This run uses the ASAP7 PDK with modified .lib files. The gates' delay, capacitance and power values were changed, so the results differ from those of the original ASAP7. The other PDK files (.lef, .gds, wire RC) are unchanged.

--- src/rtl/md_issue_ctrl_if.sv ---
// Request channel from E-stage decode into the md issue controller.
// master = E stage, slave = md_issue_ctrl.
interface md_issue_ctrl_if;
    logic        req_valid;
    logic [2:0]  req_op;
    logic [31:0] req_a;
    logic [31:0] req_b;
    logic        req_ready;

    modport master (output req_valid, req_op, req_a, req_b, input req_ready);
    modport slave  (input req_valid, req_op, req_a, req_b, output req_ready);
endinterface

--- src/rtl/md_issue_ctrl.sv ---
// Multiply/divide issue controller: accepts md ops, pulses md_start, times latency, drives stall.
// Optional one-entry issue queue enabled by defining MD_QUEUE_EN.
//
// state | meaning
// IDLE  | no op in flight, requests issue directly
// RUN   | op in flight, cnt counting down to md_done
module md_issue_ctrl #(
    parameter int MUL_LAT = 5,
    parameter int DIV_LAT = 10,
    parameter int MT_LAT  = 1
) (
    input  logic           clk,
    input  logic           reset,
    md_issue_ctrl_if.slave req,
    input  logic           hilo_rd,
    input  logic           flush,
    output logic           md_start,
    output logic [2:0]     md_op,
    output logic [31:0]    md_a,
    output logic [31:0]    md_b,
    output logic           md_busy,
    output logic           md_done,
    output logic           stall
);
    localparam int MAX_LAT = (MUL_LAT > DIV_LAT) ? ((MUL_LAT > MT_LAT) ? MUL_LAT : MT_LAT)
                                                 : ((DIV_LAT > MT_LAT) ? DIV_LAT : MT_LAT);
    localparam int CNT_W = (MAX_LAT > 15) ? $clog2(MAX_LAT) : 4;

    localparam logic [CNT_W-1:0] MUL_LD = CNT_W'(MUL_LAT - 1);
    localparam logic [CNT_W-1:0] DIV_LD = CNT_W'(DIV_LAT - 1);
    localparam logic [CNT_W-1:0] MT_LD  = CNT_W'(MT_LAT - 1);

    typedef enum logic {IDLE, RUN} state_t;

    state_t           state;
    logic [CNT_W-1:0] cnt;
    logic             ready_en;
    logic             accept;
    logic             legal;
    logic             issue_req;
    logic             issue_any;
    logic             q_valid;
    logic [2:0]       iss_op;
    logic [31:0]      iss_a;
    logic [31:0]      iss_b;

    function automatic logic [CNT_W-1:0] load_val(input logic [2:0] op);
        case (op)
            3'd0, 3'd1: return MUL_LD;
            3'd2, 3'd3: return DIV_LD;
            default:    return MT_LD;
        endcase
    endfunction

    assign md_busy = (state == RUN);
    assign accept  = req.req_valid & req.req_ready;
    assign legal   = (req.req_op <= 3'd5);
    // md_done only occurs in RUN, so it marks the one RUN cycle where a new op may issue
    assign issue_req = accept & legal & ((state == IDLE) | md_done);

`ifdef MD_QUEUE_EN
    logic        issue_q;
    logic [2:0]  q_op;
    logic [31:0] q_a;
    logic [31:0] q_b;

    assign req.req_ready = ready_en & ~flush & ((state == IDLE) | ~q_valid);
    assign issue_q       = md_done & q_valid & ~flush;
    assign issue_any     = issue_req | issue_q;

    always_comb begin
        iss_op = req.req_op;
        iss_a  = req.req_a;
        iss_b  = req.req_b;
        if (issue_q) begin
            iss_op = q_op;
            iss_a  = q_a;
            iss_b  = q_b;
        end
    end

    always_ff @(posedge clk or negedge reset) begin
        if (!reset) begin
            q_valid <= 1'b0;
            q_op    <= 3'd0;
            q_a     <= 32'd0;
            q_b     <= 32'd0;
        end else if (flush || issue_q) begin
            q_valid <= 1'b0;
        end else if (accept && legal && state == RUN && !md_done) begin
            q_valid <= 1'b1;
            q_op    <= req.req_op;
            q_a     <= req.req_a;
            q_b     <= req.req_b;
        end
    end
`else
    assign q_valid       = 1'b0;
    assign req.req_ready = ready_en & ~flush & (state == IDLE);
    assign issue_any     = issue_req;

    always_comb begin
        iss_op = req.req_op;
        iss_a  = req.req_a;
        iss_b  = req.req_b;
    end
`endif

    // Gated so nothing is asserted while reset is held
    assign stall = ready_en & ((hilo_rd & (md_busy | md_start | q_valid))
                             | (req.req_valid & ~req.req_ready & ~flush));

    always_ff @(posedge clk or negedge reset) begin
        if (!reset) begin
            state    <= IDLE;
            cnt      <= '0;
            ready_en <= 1'b0;
            md_start <= 1'b0;
            md_done  <= 1'b0;
            md_op    <= 3'd0;
            md_a     <= 32'd0;
            md_b     <= 32'd0;
        end else begin
            ready_en <= 1'b1;
            md_start <= 1'b0;
            md_done  <= 1'b0;
            if (issue_any) begin
                md_start <= 1'b1;
                md_op    <= iss_op;
                md_a     <= iss_a;
                md_b     <= iss_b;
                cnt      <= load_val(iss_op);
                state    <= RUN;
            end else if (state == RUN) begin
                if (md_done) begin
                    state <= IDLE;
                end else if (cnt != '0) begin
                    cnt <= cnt - 1'b1;
                end else begin
                    md_done <= 1'b1;
                end
            end
        end
    end
endmodule
--- src/flat_wrapper.sv ---
// flat-port wrapper written by rule: the top's interface ports become plain ports
module md_issue_ctrl_flat 
#(
    parameter int MUL_LAT = 5,
    parameter int DIV_LAT = 10,
    parameter int MT_LAT  = 1
)
  (clk, reset, hilo_rd, flush, md_start, md_op, md_a, md_b, md_busy, md_done, stall, req_req_valid, req_req_op, req_req_a, req_req_b, req_req_ready);
  md_issue_ctrl_if req_i ();
  input  logic clk;
  input  logic reset;
  input  logic hilo_rd;
  input  logic flush;
  output logic md_start;
  output logic [2:0] md_op;
  output logic [31:0] md_a;
  output logic [31:0] md_b;
  output logic md_busy;
  output logic md_done;
  output logic stall;
  input wire logic [$bits(req_i.req_valid)-1:0] req_req_valid;
  input wire logic [$bits(req_i.req_op)-1:0] req_req_op;
  input wire logic [$bits(req_i.req_a)-1:0] req_req_a;
  input wire logic [$bits(req_i.req_b)-1:0] req_req_b;
  output wire logic [$bits(req_i.req_ready)-1:0] req_req_ready;
  assign req_i.req_valid = req_req_valid;
  assign req_i.req_op = req_req_op;
  assign req_i.req_a = req_req_a;
  assign req_i.req_b = req_req_b;
  assign req_req_ready = req_i.req_ready;
  md_issue_ctrl #(.MUL_LAT(MUL_LAT), .DIV_LAT(DIV_LAT), .MT_LAT(MT_LAT)) u_core (.clk(clk), .reset(reset), .req(req_i), .hilo_rd(hilo_rd), .flush(flush), .md_start(md_start), .md_op(md_op), .md_a(md_a), .md_b(md_b), .md_busy(md_busy), .md_done(md_done), .stall(stall));
endmodule
--- config.mk ---
export PLATFORM = asap7
export DESIGN_NAME = md_issue_ctrl_flat
export DESIGN_NICKNAME = d
export VERILOG_FILES = /design/src/rtl/md_issue_ctrl_if.sv /design/src/rtl/md_issue_ctrl.sv /design/src/flat_wrapper.sv
export SDC_FILE = /design/constraint.sdc
export NUM_CORES = 1
export LEC_CHECK = 0
export BC_NLDM_LIB_FILES = /design/modified/asap7sc7p5t_AO_RVT_FF_nldm_211120.lib /design/modified/asap7sc7p5t_INVBUF_RVT_FF_nldm_220122.lib /design/modified/asap7sc7p5t_OA_RVT_FF_nldm_211120.lib /design/modified/asap7sc7p5t_SIMPLE_RVT_FF_nldm_211120.lib /design/modified/asap7sc7p5t_SEQ_RVT_FF_nldm_220123.lib
export BUFFER_PORTS_ARGS = -buffer_cell BUFx2_ASAP7_75t_R
export CAP_MARGIN = 10
export CORE_MARGIN = 1.2
export CORE_UTILIZATION = 40
export CORNER = BC
export CTS_BUF_LIST = BUFx8_ASAP7_75t_R
export DETAILED_ROUTE_END_ITERATION = 10
export GPL_TIMING_DRIVEN = 0
export HOLD_SLACK_MARGIN = 5.0
export PLACE_DENSITY = 0.68
export SKIP_CTS_REPAIR_TIMING = 1
export SYNTH_ARGS = -nofsm -noshare
export SYNTH_HDL_FRONTEND = slang
export SYNTH_SLANG_ARGS = --single-unit
--- constraint.sdc ---
# times in ps, capacitances in fF
create_clock -name clk -period 300 [get_ports clk]
set_clock_uncertainty 15 [all_clocks]
set_input_delay 15 -clock clk [delete_from_list [all_inputs] [get_ports clk]]
set_output_delay 15 -clock clk [all_outputs]
set_load 2 [all_outputs]
--- asap7_excerpts/config.mk ---
# From asap7/config.mk (excerpt)
# The design's config.mk overrides what is set with ?=.
export DONT_USE_CELLS          = *x1p*_ASAP7* *xp*_ASAP7*
export DONT_USE_CELLS          += SDF* ICG*
export MIN_ROUTING_LAYER       ?= M2
export MIN_CLK_ROUTING_LAYER   ?= M4
export MAX_ROUTING_LAYER       ?= M7
--- asap7_excerpts/tech.lef ---
# From asap7/lef/asap7_tech_1x_201209.lef (excerpt)
LAYER M1
  TYPE ROUTING ;
  DIRECTION VERTICAL ;
  PITCH 0.036 ;
  WIDTH 0.018 ;
END M1
LAYER M2
  TYPE ROUTING ;
  DIRECTION HORIZONTAL ;
  WIDTH 0.018 ;
  PITCH 0.045 0.036 ;
END M2
LAYER M3
  TYPE ROUTING ;
  DIRECTION VERTICAL ;
  PITCH 0.036 ;
  WIDTH 0.018 ;
END M3
LAYER M4
  TYPE ROUTING ;
  DIRECTION HORIZONTAL ;
  PITCH 0.048 ;
  WIDTH 0.024 ;
END M4
LAYER M5
  TYPE ROUTING ;
  DIRECTION VERTICAL ;
  PITCH 0.048 ;
  WIDTH 0.024 ;
END M5
LAYER M6
  TYPE ROUTING ;
  DIRECTION HORIZONTAL ;
  PITCH 0.064 ;
  WIDTH 0.032 ;
END M6
LAYER M7
  TYPE ROUTING ;
  DIRECTION VERTICAL ;
  PITCH 0.064 ;
  WIDTH 0.032 ;
  TYPE ROUTING ;
  DIRECTION VERTICAL ;
END M7
# From asap7/lef/asap7sc7p5t_28_R_1x_220121a.lef (excerpt)
SITE asap7sc7p5t
  CLASS CORE ;
  SIZE 0.054 BY 0.270 ;
END asap7sc7p5t
--- asap7_excerpts/setRC.tcl ---
# From asap7/setRC.tcl (excerpt)
# Resistance in kohm and capacitance in fF, per um of wire. Final timing uses extracted values instead.
set_layer_rc -layer M2 -resistance 4.62311E-02 -capacitance 1.84542E-01
set_layer_rc -layer M3 -resistance 3.63251E-02 -capacitance 1.53955E-01
set_layer_rc -layer M4 -resistance 2.03083E-02 -capacitance 1.89434E-01
set_layer_rc -layer M5 -resistance 1.93005E-02 -capacitance 1.71593E-01
set_layer_rc -layer M6 -resistance 1.18619E-02 -capacitance 1.76146E-01
set_layer_rc -layer M7 -resistance 1.25311E-02 -capacitance 1.47030E-01
set_wire_rc -signal -resistance 3.23151E-02 -capacitance 1.73323E-01
set_wire_rc -clock -resistance 5.13971E-02 -capacitance 1.44549E-01
--- asap7_excerpts/modified/cells.lib ---
/* modified .lib: these are not the original PDK's values */
/* An excerpt, not the whole library; the values are the modified ones that the flow read. It holds,
   for a selection of cell families, the type with the most total area after synthesis of run 1. It
   also covers part of the worst setup path after layout of run 1. Some of that path's arcs have
   their delay table, with only the index points near the path's slews and loads. Of an arc's
   conditions, only those that set its delay on the path are kept. Further tables are examples, with
   their first few index points only. All files have the units and conditions of the first. Other
   cells, attributes and tables are omitted. */
/* /design/modified/asap7sc7p5t_AO_RVT_FF_nldm_211120.lib (modified) */
library (asap7sc7p5t_AO_RVT_FF_nldm_211120) {
  delay_model : table_lookup;
  capacitive_load_unit (1,ff);
  leakage_power_unit : "1pW";
  time_unit : "1ps";
  voltage_unit : "1V";
  input_threshold_pct_fall : 50;
  input_threshold_pct_rise : 50;
  nom_voltage : 0.77;
  output_threshold_pct_fall : 50;
  output_threshold_pct_rise : 50;
  slew_lower_threshold_pct_fall : 10;
  slew_lower_threshold_pct_rise : 10;
  slew_upper_threshold_pct_fall : 90;
  slew_upper_threshold_pct_rise : 90;
  lu_table_template (delay_template_7x7_x1) {
    variable_1 : input_net_transition;
    variable_2 : total_output_net_capacitance;
  }
  power_lut_template (power_template_7x7_x1) {
    variable_1 : input_transition_time;
    variable_2 : total_output_net_capacitance;
  }
  cell (AO21x1_ASAP7_75t_R) {
    area : 0.08748;
    leakage_power () {
      value : 124.663;
    }
    pin (Y) {
      direction : output;
      function : "(A1 * A2) + (B)";
      max_capacitance : 46.08;
      internal_power () {
        related_pin : "B";
        when : "(!A1 * !A2)";
        rise_power (power_template_7x7_x1) {
          index_1 ("5, 10");
          index_2 ("0.72, 1.44, 2.88");
          values ( \
            "0.0946679, 0.0991215, 0.102984", \
            "0.0901223, 0.093787, 0.0977846" \
          );
        }
      }
    }
    pin (A1) {
      direction : input;
      capacitance : 0.688209;
    }
    pin (A2) {
      direction : input;
      capacitance : 0.703932;
    }
    pin (B) {
      direction : input;
      capacitance : 0.704254;
    }
  }
  cell (AO21x2_ASAP7_75t_R) {
    area : 0.10206;
    pin (Y) {
      direction : output;
      function : "(A1 * A2) + (B)";
      max_capacitance : 92.16;
      timing () {
        related_pin : "B";
        timing_sense : positive_unate;
        timing_type : combinational;
        when : "(!A1 * A2)";
        cell_rise (delay_template_7x7_x1) {
          index_1 ("5, 10, 20");
          index_2 ("1.44, 2.88");
          values ( \
            "14.6599, 17.4661", \
            "16.6112, 19.4152", \
            "19.8107, 22.649" \
          );
        }
      }
    }
    pin (A1) {
      direction : input;
      capacitance : 0.687795;
    }
    pin (A2) {
      direction : input;
      capacitance : 0.705469;
    }
    pin (B) {
      direction : input;
      capacitance : 0.70575;
    }
  }
}
/* /design/modified/asap7sc7p5t_INVBUF_RVT_FF_nldm_220122.lib (modified) */
library (asap7sc7p5t_INVBUF_RVT_FF_nldm_211120) {
  lu_table_template (delay_template_7x7_x1) {
    variable_1 : input_net_transition;
    variable_2 : total_output_net_capacitance;
  }
  cell (BUFx4f_ASAP7_75t_R) {
    area : 0.11664;
    leakage_power () {
      value : 205.269;
    }
    pin (Y) {
      direction : output;
      function : "A";
      max_capacitance : 184.32;
    }
    pin (A) {
      direction : input;
      capacitance : 1.20984;
    }
  }
  cell (BUFx6f_ASAP7_75t_R) {
    area : 0.1458;
    pin (Y) {
      direction : output;
      function : "A";
      max_capacitance : 184.32;
      timing () {
        related_pin : "A";
        timing_sense : positive_unate;
        timing_type : combinational;
        cell_fall (delay_template_7x7_x1) {
          index_1 ("10, 20, 40");
          index_2 ("5.76, 11.52, 23.04");
          values ( \
            "17.5314, 20.7616, 26.4386", \
            "21.1591, 24.3301, 30.0039", \
            "26.4303, 29.7484, 35.5446" \
          );
        }
      }
    }
    pin (A) {
      direction : input;
      capacitance : 1.47981;
    }
  }
  cell (INVx1_ASAP7_75t_R) {
    area : 0.04374;
    leakage_power () {
      value : 52.1859;
    }
    pin (Y) {
      direction : output;
      function : "!A";
      max_capacitance : 46.08;
      timing () {
        related_pin : "A";
        timing_sense : negative_unate;
        timing_type : combinational;
        cell_fall (delay_template_7x7_x1) {
          index_1 ("10, 20, 40");
          index_2 ("2.88, 5.76");
          values ( \
            "10.5738, 16.7164", \
            "13.3538, 19.7618", \
            "17.3857, 25.3424" \
          );
        }
      }
    }
    pin (A) {
      direction : input;
      capacitance : 0.779436;
    }
  }
}
/* /design/modified/asap7sc7p5t_OA_RVT_FF_nldm_211120.lib (modified) */
library (asap7sc7p5t_OA_RVT_FF_nldm_211120) {
  lu_table_template (delay_template_7x7_x1) {
    variable_1 : input_net_transition;
    variable_2 : total_output_net_capacitance;
  }
  cell (OA21x2_ASAP7_75t_R) {
    area : 0.10206;
    leakage_power () {
      value : 132.6;
    }
    pin (Y) {
      direction : output;
      function : "(A1 * B) + (A2 * B)";
      max_capacitance : 92.16;
      timing () {
        related_pin : "A1";
        timing_sense : positive_unate;
        timing_type : combinational;
        cell_rise (delay_template_7x7_x1) {
          index_1 ("5, 10, 20");
          index_2 ("1.44, 2.88");
          values ( \
            "22.7233, 26.4", \
            "24.8466, 28.5241", \
            "28.9175, 32.5571" \
          );
        }
      }
    }
    pin (A1) {
      direction : input;
      capacitance : 0.630724;
    }
    pin (A2) {
      direction : input;
      capacitance : 0.66146;
    }
    pin (B) {
      direction : input;
      capacitance : 0.649047;
    }
  }
}
/* /design/modified/asap7sc7p5t_SIMPLE_RVT_FF_nldm_211120.lib (modified) */
library (asap7sc7p5t_SIMPLE_RVT_FF_nldm_250407) {
  lu_table_template (delay_template_7x7) {
    variable_1 : input_net_transition;
    variable_2 : total_output_net_capacitance;
  }
  power_lut_template (power_template_7x7) {
    variable_1 : input_transition_time;
    variable_2 : total_output_net_capacitance;
  }
  cell (AND2x2_ASAP7_75t_R) {
    area : 0.08748;
    cell_leakage_power : 82.2506;
    leakage_power () {
      value : 82.2506;
    }
    pin (Y) {
      direction : output;
      function : "(A * B)";
      max_capacitance : 92.16;
      timing () {
        related_pin : "B";
        timing_sense : positive_unate;
        timing_type : combinational;
        cell_rise (delay_template_7x7) {
          index_1 ("5, 10, 20, 40");
          index_2 ("1.44, 2.88, 5.76");
          values ( \
            "18.6273, 21.8419, 27.3691", \
            "20.4895, 23.6901, 29.2344", \
            "23.9027, 27.1017, 32.6723", \
            "28.416, 31.6796, 37.3149" \
          );
        }
      }
      internal_power () {
        related_pin : "B";
        rise_power (power_template_7x7) {
          index_1 ("5, 10");
          index_2 ("1.44, 2.88");
          values ( \
            "0.589023, 0.608693", \
            "0.580117, 0.59731" \
          );
        }
      }
    }
    pin (A) {
      direction : input;
      capacitance : 0.63339;
    }
    pin (B) {
      direction : input;
      capacitance : 0.646252;
    }
  }
  cell (NAND3x1_ASAP7_75t_R) {
    area : 0.16038;
    cell_leakage_power : 150.645;
    leakage_power () {
      value : 150.645;
    }
    pin (Y) {
      direction : output;
      function : "(!A) + (!B) + (!C)";
      max_capacitance : 46.08;
      timing () {
        related_pin : "A";
        timing_sense : negative_unate;
        timing_type : combinational;
        cell_rise (delay_template_7x7) {
          index_1 ("5, 10");
          index_2 ("0.72, 1.44");
          values ( \
            "11.1222, 14.4873", \
            "13.6172, 16.9015" \
          );
        }
      }
    }
    pin (A) {
      direction : input;
      capacitance : 1.73323;
    }
    pin (B) {
      direction : input;
      capacitance : 1.68599;
    }
    pin (C) {
      direction : input;
      capacitance : 1.62676;
    }
  }
  cell (OR2x2_ASAP7_75t_R) {
    area : 0.08748;
    cell_leakage_power : 111.071;
    leakage_power () {
      value : 111.071;
    }
    pin (Y) {
      direction : output;
      function : "(A) + (B)";
      max_capacitance : 92.16;
    }
    pin (A) {
      direction : input;
      capacitance : 0.493742;
    }
    pin (B) {
      direction : input;
      capacitance : 0.491956;
    }
  }
  cell (OR5x1_ASAP7_75t_R) {
    area : 0.11664;
    pin (Y) {
      direction : output;
      function : "(A) + (B) + (C) + (D) + (E)";
      max_capacitance : 46.08;
      timing () {
        related_pin : "A";
        timing_sense : positive_unate;
        timing_type : combinational;
        cell_fall (delay_template_7x7) {
          index_1 ("20, 40");
          index_2 ("1.44, 2.88, 5.76");
          values ( \
            "48.5269, 56.4421, 69.5336", \
            "56.3075, 64.2534, 77.3376" \
          );
        }
      }
    }
    pin (A) {
      direction : input;
      capacitance : 0.487912;
    }
    pin (B) {
      direction : input;
      capacitance : 0.449331;
    }
    pin (C) {
      direction : input;
      capacitance : 0.447608;
    }
    pin (D) {
      direction : input;
      capacitance : 0.447957;
    }
    pin (E) {
      direction : input;
      capacitance : 0.483018;
    }
  }
  cell (TIEHIx1_ASAP7_75t_R) {
    area : 0.04374;
    cell_leakage_power : 0.752416;
    leakage_power () {
      value : 0.752416;
    }
    pin (H) {
      direction : output;
      function : "1";
    }
  }
}
/* /design/modified/asap7sc7p5t_SEQ_RVT_FF_nldm_220123.lib (modified) */
library (asap7sc7p5t_SEQ_RVT_FF_nldm_220123) {
  lu_table_template (delay_template_7x7) {
    variable_1 : input_net_transition;
    variable_2 : total_output_net_capacitance;
  }
  power_lut_template (passive_power_template_7x1) {
    variable_1 : input_transition_time;
  }
  cell (DFFASRHQNx1_ASAP7_75t_R) {
    area : 0.37908;
    leakage_power () {
      value : 204.018;
    }
    pin (QN) {
      direction : output;
      function : "IQN";
      max_capacitance : 46.08;
      timing () {
        related_pin : "CLK";
        timing_sense : non_unate;
        timing_type : rising_edge;
        cell_rise (delay_template_7x7) {
          index_1 ("10, 20, 40");
          index_2 ("1.44, 2.88");
          values ( \
            "35.7008, 40.6584", \
            "38.0028, 42.9599", \
            "41.3405, 46.299" \
          );
        }
      }
    }
    pin (CLK) {
      direction : input;
      capacitance : 0.593719;
      internal_power () {
        when : "(!D * !RESETN * !SETN * !QN)";
        rise_power (passive_power_template_7x1) {
          index_1 ("5, 10");
          values ( \
            "0.257565, 0.253838" \
          );
        }
      }
    }
    pin (D) {
      direction : input;
      capacitance : 0.735646;
    }
    pin (RESETN) {
      direction : input;
      capacitance : 0.947433;
    }
    pin (SETN) {
      direction : input;
      capacitance : 1.37406;
    }
    ff (IQN,IQNN) {
      clear : "!SETN";
      clocked_on : "CLK";
      next_state : "!D";
      preset : "!RESETN";
    }
  }
}
(results with the modified .lib)
---- Word level (Yosys, flattened, before mapping) ----
Cells that the tools add are included.
word-level totals
  register bits after elaboration ......... 75
  output and inout port bits .............. 72
  logic and storage cells ................. 49
operators by class
  add/subtract/negate cells ............... 1
  magnitude comparators ................... 1
  eq/ne operators ......................... 4
  mux-type cells .......................... 13
  bitwise logic cells ..................... 15
  reduce and logical (&&, ||, !) cells .... 7
operators with widths
  kind                 number
  $mux 4               4
  $and 1x1->1          9
  $mux 1               8
  $pmux 4 s2           1
  $eq 3x2->1 const B   2
  $reduce_bool 2->1    2
  $reduce_bool 4->1    1
  $reduce_or 2->1      2
  $sub 4x1->4 const B  1
  $eq 3x1->1 const B   1
  $le 3x3->1 const B   1
  $logic_not 3->1      1
  $not 1->1            3
  $or 1x1->1           3
  $reduce_and 3->1     1
  $ne 2x2->1 const B   1

---- Logic depth before layout (Yosys ltp) ----
Gate-level depths: netlist of run 1.
  depth after elaboration ................. 8
  gate-level depth with buffers ........... 8
  mapped depth without buffers ............ 5

---- Worst setup path after synthesis of run 1 ----
OpenSTA, ideal clock, no wires.
  kind .................................... flip-flop to flip-flop
  start ................................... reg u_core.state, in the netlist u_core.md_busy
  end ..................................... reg u_core.md_a[0]
  setup time .............................. 12.6 ps
  arrival ................................. 201.0 ps
  path slack .............................. 71.5 ps
  cell stages (with the launch flop) ...... 9
  path buffers ............................ 3
  path through ............................ DFFASRHQNx1 -> INVx1 -> OR5x1 -> BUFx6f -> INVx6 -> BUFx12f -> BUFx12f -> AND2x2 -> AO21x2
on the way
  word-level cells in the longest chain between the ends .. 5
  elaborated cells between the ends (all ways) .. 6
  classes of those cells .................. 6 x bitwise
ends and longest elaborated chain
  item                    RTL line                                  text
  start, declared         md_issue_ctrl.sv:35                       state_t state;
  start signal, assigned  md_issue_ctrl.sv:115                      state <= IDLE;
  start signal, assigned  md_issue_ctrl.sv:133                      state <= RUN;
  start signal, assigned  md_issue_ctrl.sv:136                      state <= IDLE;
  $not 1->1 (*)           md_issue_ctrl.sv:59, md_issue_ctrl.sv:99
  $and 1x1->1             md_issue_ctrl.sv:99                       assign req.req_ready = ready_en & ~flush & (state == IDLE);
  $and 1x1->1             md_issue_ctrl.sv:56                       assign accept = req.req_valid & req.req_ready;
  $and 1x1->1             md_issue_ctrl.sv:59                       assign issue_req = accept & legal & ((state == IDLE) | md_done);
  $and 1x1->1 (*)         md_issue_ctrl.sv:59
  end signal, assigned    md_issue_ctrl.sv:130                      md_a <= iss_a;
  end, declared           md_issue_ctrl.sv:19                       output logic [31:0] md_a,
Mark *: on every way between the ends. The rest lies on a longest branch, timed or not.
A chain may end at the register's enable or synchronous reset.

---- Worst setup path in the final report of run 1 ----
  start ................................... reg u_core.state, in the netlist u_core.md_busy
  end ..................................... reg u_core.md_b[28]
on the way
  word-level cells in the longest chain between the ends .. 5
  elaborated cells between the ends (all ways) .. 6
  classes of those cells .................. 6 x bitwise
ends and longest elaborated chain
  item                  RTL line                                  text
  $not 1->1 (*)         md_issue_ctrl.sv:59, md_issue_ctrl.sv:99
  $and 1x1->1           md_issue_ctrl.sv:99
  $and 1x1->1           md_issue_ctrl.sv:56
  $and 1x1->1           md_issue_ctrl.sv:59
  $and 1x1->1 (*)       md_issue_ctrl.sv:59
  end signal, assigned  md_issue_ctrl.sv:131                      md_b <= iss_b;
  end, declared         md_issue_ctrl.sv:20                       output logic [31:0] md_b,
Marks and branches as above.

---- Use of the excerpt's cells after synthesis of run 1 ----
cells by type
  cell type         number  area (µm²)
  DFFASRHQNx1       75      28.431
  AND2x2            67      5.861
  AO21x1            53      4.636
  INVx1             77      3.368
  AO21x2            13      1.327
  BUFx4f            6       0.700
  OA21x2            5       0.510
  OR2x2             3       0.262
  OR5x1             2       0.233
  NAND3x1           1       0.160
  BUFx6f            1       0.146
  TIEHIx1           1       0.044
  other types (11)  22      2.668
  total             326     48.347

---- Cell delays on the worst setup path of the routed design of run 1 ----
With extracted wires. A load is pins plus wire; the timer also models wire resistance, so a delay can differ from the table's value at that load.
start of the path
  kind .................................... flip-flop to flip-flop
  clock arrival at the launching flip-flop .. 48.4 ps
arcs
  cell type    timing arc  transitions  input wire delay (ps)  input transition (ps)  fanout  load (fF)  arc delay (ps)  output arrival (ps)
  DFFASRHQNx1  CLK->QN     rise->rise   0.0                    14.2                   3       2.61       40.6            89.0
  INVx1        A->Y        rise->fall   0.1                    22.1                   6       4.79       17.9            107.1
  OR5x1        A->Y        fall->fall   0.5                    26.8                   1       1.58       51.9            159.4
  BUFx6f       A->Y        fall->fall   0.1                    25.0                   7       10.02      24.1            183.6
  INVx6        A->Y        fall->rise   1.9                    16.7                   6       8.76       9.4             194.9
  BUFx12f      A->Y        rise->rise   0.6                    13.4                   10      11.09      18.1            213.6
  BUFx12f      A->Y        rise->rise   1.7                    13.4                   10      7.76       16.9            232.2
  AND2x2       B->Y        rise->rise   1.2                    10.6                   1       1.00       19.7            253.1
  AO21x2       B->Y        rise->rise   0.1                    9.0                    1       1.16       15.6            268.9
end of the path
  arrival ................................. 269.0 ps
  data required time ...................... 321.6 ps
  path slack .............................. 52.5 ps

(results with the modified .lib)
==> out/summary.txt, run 1 <==
Status = finished with violations
Failing checks = negative hold slack
Crit path max-delay cell type = OR5x1
R2R depth = 8
Setup CP Type = reg -> reg
Layout area overhead = 58.6%
Complex-gate fraction of the synthesized area = 0.155
Final #Nets = 759
Gpl congestion = 0.548
Routed length per instance = 1.53 um
Post-synthesis xor/xnor area fraction = 0
Most frequent cell on the critical path = BUFx12f
Largest family of logic cells by synthesized area = compound AO/OA/AOI/OAI gates
Drt pass-1 iters = 2
Routed WL = 1.18 mm
CP required = 322 ps
Simple logic cell fraction of the synthesized area = 0.145
Layout Cells excl Fill = 772
Slew margin rel. = 0.705
Setup violators final = 0
Power per cell area = 22400 mW/mm^2
Slew @ Worst Pin = 94.4 ps
Crit-path cells = INVx1 -> OR5x1 -> BUFx6f -> INVx6 -> BUFx12f -> BUFx12f -> AND2x2 -> AO21x2
Yosys cell types = 23
Fmax achieved = 4040 MHz
Reg2reg start = u_core.md_busy
TritonCTS Sinks = 75
Initial drt markers = 84
Cells after synthesis = 326
Mapped cell area = 48.3 sq um
Diodes inserted = 0
Vias per cell = 5.40
Syn avg cell area = 0.148 sq um
FF+latch count, synth = 75
Post-route clock period utilization = 0.825
Routed vias = 4171
Chip Height = 13.4 um
Endpoints failing hold = 4
Cts bufs inserted = 9
Setup TNS = 0 ps
Slew Limit Fails = 0
Port-buffer cells = 143
Tmin final = 247 ps
Reg2Reg Capture Point = u_core.md_b[28]
Peak VDD IR = 12400 uV
Critical Path Sink Type = flop
R2R Setup Slk = 53 ps
Register clock-pin slew on the reported worst setup and hold paths = 14 ps
Worst setup path start = u_core.md_busy
RSZ-0062 raised after global routing = no
DR DRC count = 0
I/O pin count = 144
Synth Warn # = 1
Max-Cap Viols = 0
Area share of fa/ha/maj cells after synthesis = 0
Lkg Pwr = 43.9 nW
Share of cells above drive strength 1 = 0.566
CTS Buffer Depth = 2
DP HPWL = 819 um
Worst Setup EP = u_core.md_b[28]
Initial core utilization = 0.410
Crit-path max cell delay = 52 ps
Crit start category = flop
Largest net degree at the start of global routing = 31
Vias in the first global route = 3487
Gr usage total = 0.0721
Num rows = 40
Sequential fraction of the synthesis area = 0.588
CTS tree = done
Core area = 118 sq um
Die width = 13.4 um
DP Cell Count = 626
DRT antenna net count = 0
H-tree levels = 3
Root buf cell = BUFx8
Die footprint = 179 sq um
WP data arrival = 269 ps
Hold Slack = -11.3 ps
HP Class = in -> reg
Global route total overflow = 0
Skew-Pair Late Insertion Delay = 49 ps
First-pass GRT wire length = 1.66 mm
Max FO, Critical Path = 10
==> where the power goes <==
part / switching (mW) / leakage [nW] / internal, mW / total [mW]
Clock: 0.145 / 2.16 / 0.197 / 0.343
Sequential: 0.0759 / 9.10 / 0.483 / 0.559
Combinational: 0.406 / 32.7 / 0.409 / 0.815
Total: 0.627 / 43.9 / 1.09 / 1.72
==> per-layer routing <==
layer	routed length, um	GRT usage
M2	441	0.166
M3	542	0.122
M4	124	0.0285
M5	77	0.0434
M6	0	0
M7	0	0
==> layout make-up <==
class	instances	area [sq um]
tap	80	2.33
timing repair buffer	275	20.5
clock buffer	11	1.92
tie	76	3.32
buffer	15	1.87
sequential	75	28.4
inverter	78	3.48
clock inverter	5	0.248
fill	598	41.1
multi-input combinational	157	14.5
==> cells in the mapped netlist, drive strengths merged <==
cell type / count / area, sq um
OA21: 5 / 0.510
AO22: 2 / 0.262
NAND3: 1 / 0.160
AND4: 3 / 0.306
BUF: 15 / 1.87
DFFASRHQN: 75 / 28.4
OR5: 2 / 0.233
AND3: 1 / 0.0875
AO32: 2 / 0.233
AND5: 1 / 0.117
TIEHI: 1 / 0.0437
OR2: 3 / 0.262
AOI21: 3 / 0.350
INV: 78 / 3.48
AO21: 66 / 5.96
AND2: 67 / 5.86
AOI211: 1 / 0.175
==> worst min-delay path by stage <==
stage	from	end	slack [ps]	cells after the start
2_1_floorplan	reset	u_core.cnt[0]	-14	0
3_3_place_gp	u_core.md_op[2]	u_core.md_op[2]	23	1
3_5_place_dp	u_core.md_op[2]	u_core.md_op[2]	24	1
4_1_cts	req_req_op[1]	u_core.cnt[3]	-25	2
5_1_grt	req_req_b[11]	u_core.md_b[11]	-12	3
6_report	req_req_b[11]	u_core.md_b[11]	-11	3
==> stage by stage <==
stage	hold WS, ps	setup slack (ps)	cell area [sq um]	power (mW)	utilization
after floorplan	-14.4	71.5	51.6	1.02	-
after CTS	-25.2	54.2	67.2	1.68	0.570
after detailed placement	23.7	57.6	65.0	1.34	0.552
final	-11.3	52.5	76.7	1.72	0.651
after global placement	23.4	61.3	64.4	1.33	0.547
after global routing	-12.1	46.5	76.7	1.78	0.651
==> worst max-delay path: cells and delay by family (launching register included) <==
family                 cells  cell delay [ps]
flip-flops                 1               41
buffers and inverters      5               86
AO/OA/AOI/OAI              1               16
AND/OR/NAND/NOR            2               72
==> cell usage in the layout (no fill, tap or decap) <==
cell and count:
BUFx12f 2, AO22x1 2, BUFx6f 1, DFFASRHQNx1 75, NAND3x1 1, BUFx4f 6
AO21x2 13, OR2x2 3, BUFx8 11, AOI211x1 1, AO21x1 53, OA21x2 5
INVx6 1, BUFx3 4, BUFx2 275, OR5x1 2, BUFx16f 2, INVx1 80
AND4x1 3, TIEHIx1 76, AOI21x1 3, AND3x1 1, AO32x1 2, AND2x2 67
AND5x1 1, INVx2 2
==> flip-flops by register name, summed over array words and instances, names as in the netlist <==
name and flops:
u_core.md_a 32, u_core.md_b 32, u_core.cnt 4, u_core.md_op 3, u_core.md_busy 1, u_core.md_done 1, u_core.md_start 1, u_core.ready_en 1
==> logic make-up after synthesis <==
logic type,after synthesis
AOI/OAI and AO/OA,79
buffers and inverters,93
DFF,75
other,1
and+or+nand+nor,78
Power figures use the tool's default switching activity.
==> inputs of run 2 (changes only) <==
==> constraint.sdc (replaced) <==
# times in ps, capacitances in fF
create_clock -name clk -period 250 [get_ports clk]
set_clock_uncertainty 15 [all_clocks]
set_input_delay 12.5 -clock clk [delete_from_list [all_inputs] [get_ports clk]]
set_output_delay 12.5 -clock clk [all_outputs]
set_load 2 [all_outputs]
(results with the modified .lib)
==> out/summary.txt, run 2 (same netlist as run 1, synthesis figures left out) <==
Layout area overhead = 58.6% (about the same)
Port-buffer cells = 143 (unchanged)
Commonest cells after routing, fill and taps aside = 275 x BUFx2, 79 x INVx1, 76 x TIEHIx1 (was 275 x BUFx2, 80 x INVx1, 76 x TIEHIx1)
Crit-path max cell delay = 52 ps (about the same)
Die width = 13.4 um (unchanged)
Utilization after layout = 0.651 (about the same)
Routed length per instance = 1.53 um (about the same)
Post-route clock period utilization = 0.980 (was 0.825)
Biggest regs = u_core.md_a x32, u_core.md_b x32, u_core.cnt x4 (unchanged)
Status = finished with violations (unchanged)
Sequential share of power = 0.326 (about the same)
Pwr Total = 2.06 mW (was 1.72 mW)
Cell family with most CP delay = buffers and inverters (unchanged)
Setup CP Type = reg -> reg (unchanged)
Final #Nets = 759 (unchanged)
Tmin final = 245 ps (was 247 ps)
Fmax achieved = 4080 MHz (was 4040 MHz)
Peak VDD IR = 14900 uV (was 12400 uV)
I/O pin count = 144 (unchanged)
Drt pass-1 iters = 2 (unchanged)
Power per cell area = 26900 mW/mm^2 (was 22400 mW/mm^2)
Routed vias = 4174 (was 4171)
Setup TNS = 0 ps (unchanged)
WP data arrival = 266 ps (was 269 ps)
Initial core utilization = 0.410 (unchanged)
Num rows = 40 (unchanged)
Root buf cell = BUFx8 (unchanged)
TritonCTS Sinks = 75 (unchanged)
Gpl congestion = 0.548 (unchanged)
Endpoints failing hold = 4 (unchanged)
Global route total overflow = 0 (unchanged)
Chip Height = 13.4 um (unchanged)
Share of cells above drive strength 1 = 0.568 (was 0.566)
Routed WL = 1.19 mm (was 1.18 mm)
DR DRC count = 0 (unchanged)
Slew Limit Fails = 0 (unchanged)
Hold Slack = -13.8 ps (was -11.3 ps)
Max FO, Critical Path = 10 (unchanged)
Diodes inserted = 0 (unchanged)
Largest net degree at the start of global routing = 31 (unchanged)
Crit path max-delay cell type = OR5x1 (unchanged)
Core area = 118 sq um (unchanged)
Vias per cell = 5.41 (was 5.40)
Critical Path Sink Type = flop (unchanged)
Gr usage total = 0.0721 (unchanged)
Most frequent cell on the critical path = BUFx12f (unchanged)
Initial drt markers = 87 (was 84)
CTS Buffer Depth = 2 (unchanged)
HP Class = in -> reg (unchanged)
DP HPWL = 819 um (unchanged)
Setup violators final = 0 (unchanged)
Cts bufs inserted = 9 (unchanged)
Max-Cap Viols = 0 (unchanged)
Lkg Pwr = 44.0 nW (was 43.9 nW)
Clk pwr share = 0.200 (about the same)
Crit path buf inv count = 5 (unchanged)
Die footprint = 179 sq um (unchanged)
DRT antenna net count = 0 (unchanged)
Pint = 1.31 mW (was 1.09 mW)
Failing checks = negative hold slack (unchanged)
Commonest non-fill, non-tap cell in the layout = BUFx2 (unchanged)
Vias in the first global route = 3487 (unchanged)
RSZ-0062 raised after global routing = no (unchanged)
Register clock-pin slew on the reported worst setup and hold paths = 14 ps (about the same)
H-tree levels = 3 (unchanged)
Cell Area, Placed = 65.0 sq um (unchanged)
Slew @ Worst Pin = 94.4 ps (unchanged)
Switch Pwr = 0.754 mW (was 0.627 mW)
Crit-path cells = INVx2 -> OR5x1 -> BUFx6f -> INVx6 -> BUFx12f -> BUFx12f -> AND2x2 -> AO21x2 (was INVx1 -> OR5x1 -> BUFx6f -> INVx6 -> BUFx12f -> BUFx12f -> AND2x2 -> AO21x2)
Combinational power share = 0.475 (about the same)
First-pass GRT wire length = 1.66 mm (unchanged)
Crit start category = flop (unchanged)
Slew margin rel. = 0.705 (unchanged)
Cell area after layout = 76.7 sq um (about the same)
CP required = 272 ps (was 322 ps)
CTS tree = done (unchanged)
Skew-Pair Late Insertion Delay = 49 ps (about the same)
Switching share of power = 0.366 (was 0.365)
[run 2: stage by stage]
step | std cells | worst slack, ps
after floorplan | 401 | 21.5
after global placement | 624 | 12.3
after detailed placement | 626 | 7.58
after CTS | 642 | 4.24
after global routing | 772 | 0.184
final | 772 | 5.11
[run 2: power groups by stage]
stage | Clock [mW] | Combinational (mW) | Sequential (mW)
2_1_floorplan | 0 | 0.560 | 0.670
3_3_place_gp | 0 | 0.912 | 0.679
3_5_place_dp | 0 | 0.923 | 0.680
4_1_cts | 0.416 | 0.929 | 0.672
5_1_grt | 0.430 | 1.02 | 0.682
6_report | 0.411 | 0.978 | 0.671
[run 2: worst min-delay path, stage by stage]
cell	delay (ps)
BUFx2	12
AND2x2	18
AO21x2	18
[run 2: layout make-up]
cell class                 count  area, sq um
tie                           76         3.32
multi-input combinational    157         14.5
inverter                      78         3.50
buffer                        15         1.87
timing repair buffer         275         20.5
sequential                    75         28.4
tap                           80         2.33
fill                         597         41.1
clock inverter                 5        0.248
clock buffer                  11         1.92
[run 2: path summary, 6_finish.rpt]
path                                       from  slack (ps)              end  cells past startpoint
worst max-delay path             u_core.md_busy           5  u_core.md_b[28]                      8
max in group asynchronous                 reset         172  u_core.md_b[27]                      4
worst max register to register   u_core.md_busy           5  u_core.md_b[28]                      8
worst min-delay path              req_req_b[11]         -14  u_core.md_b[11]                      3
min in group asynchronous                 reset           3  u_core.md_b[19]                      4
worst min register to register  u_core.md_op[2]          24  u_core.md_op[2]                      1
[run 2: per-layer routing]
| metal | share of wire | vias up | routed length, um | track usage |
|---|---|---|---|---|
| M5 | 0.065 | 2 | 77 | 0.0434 |
| M2 | 0.37 | 2168 | 440 | 0.166 |
| M4 | 0.10 | 81 | 124 | 0.0285 |
| M6 | 0 | 0 | 0 | 0 |
| M1 | - | 1636 | - | - |
| M7 | 0 | - | 0 | 0 |
| M3 | 0.46 | 287 | 542 | 0.122 |
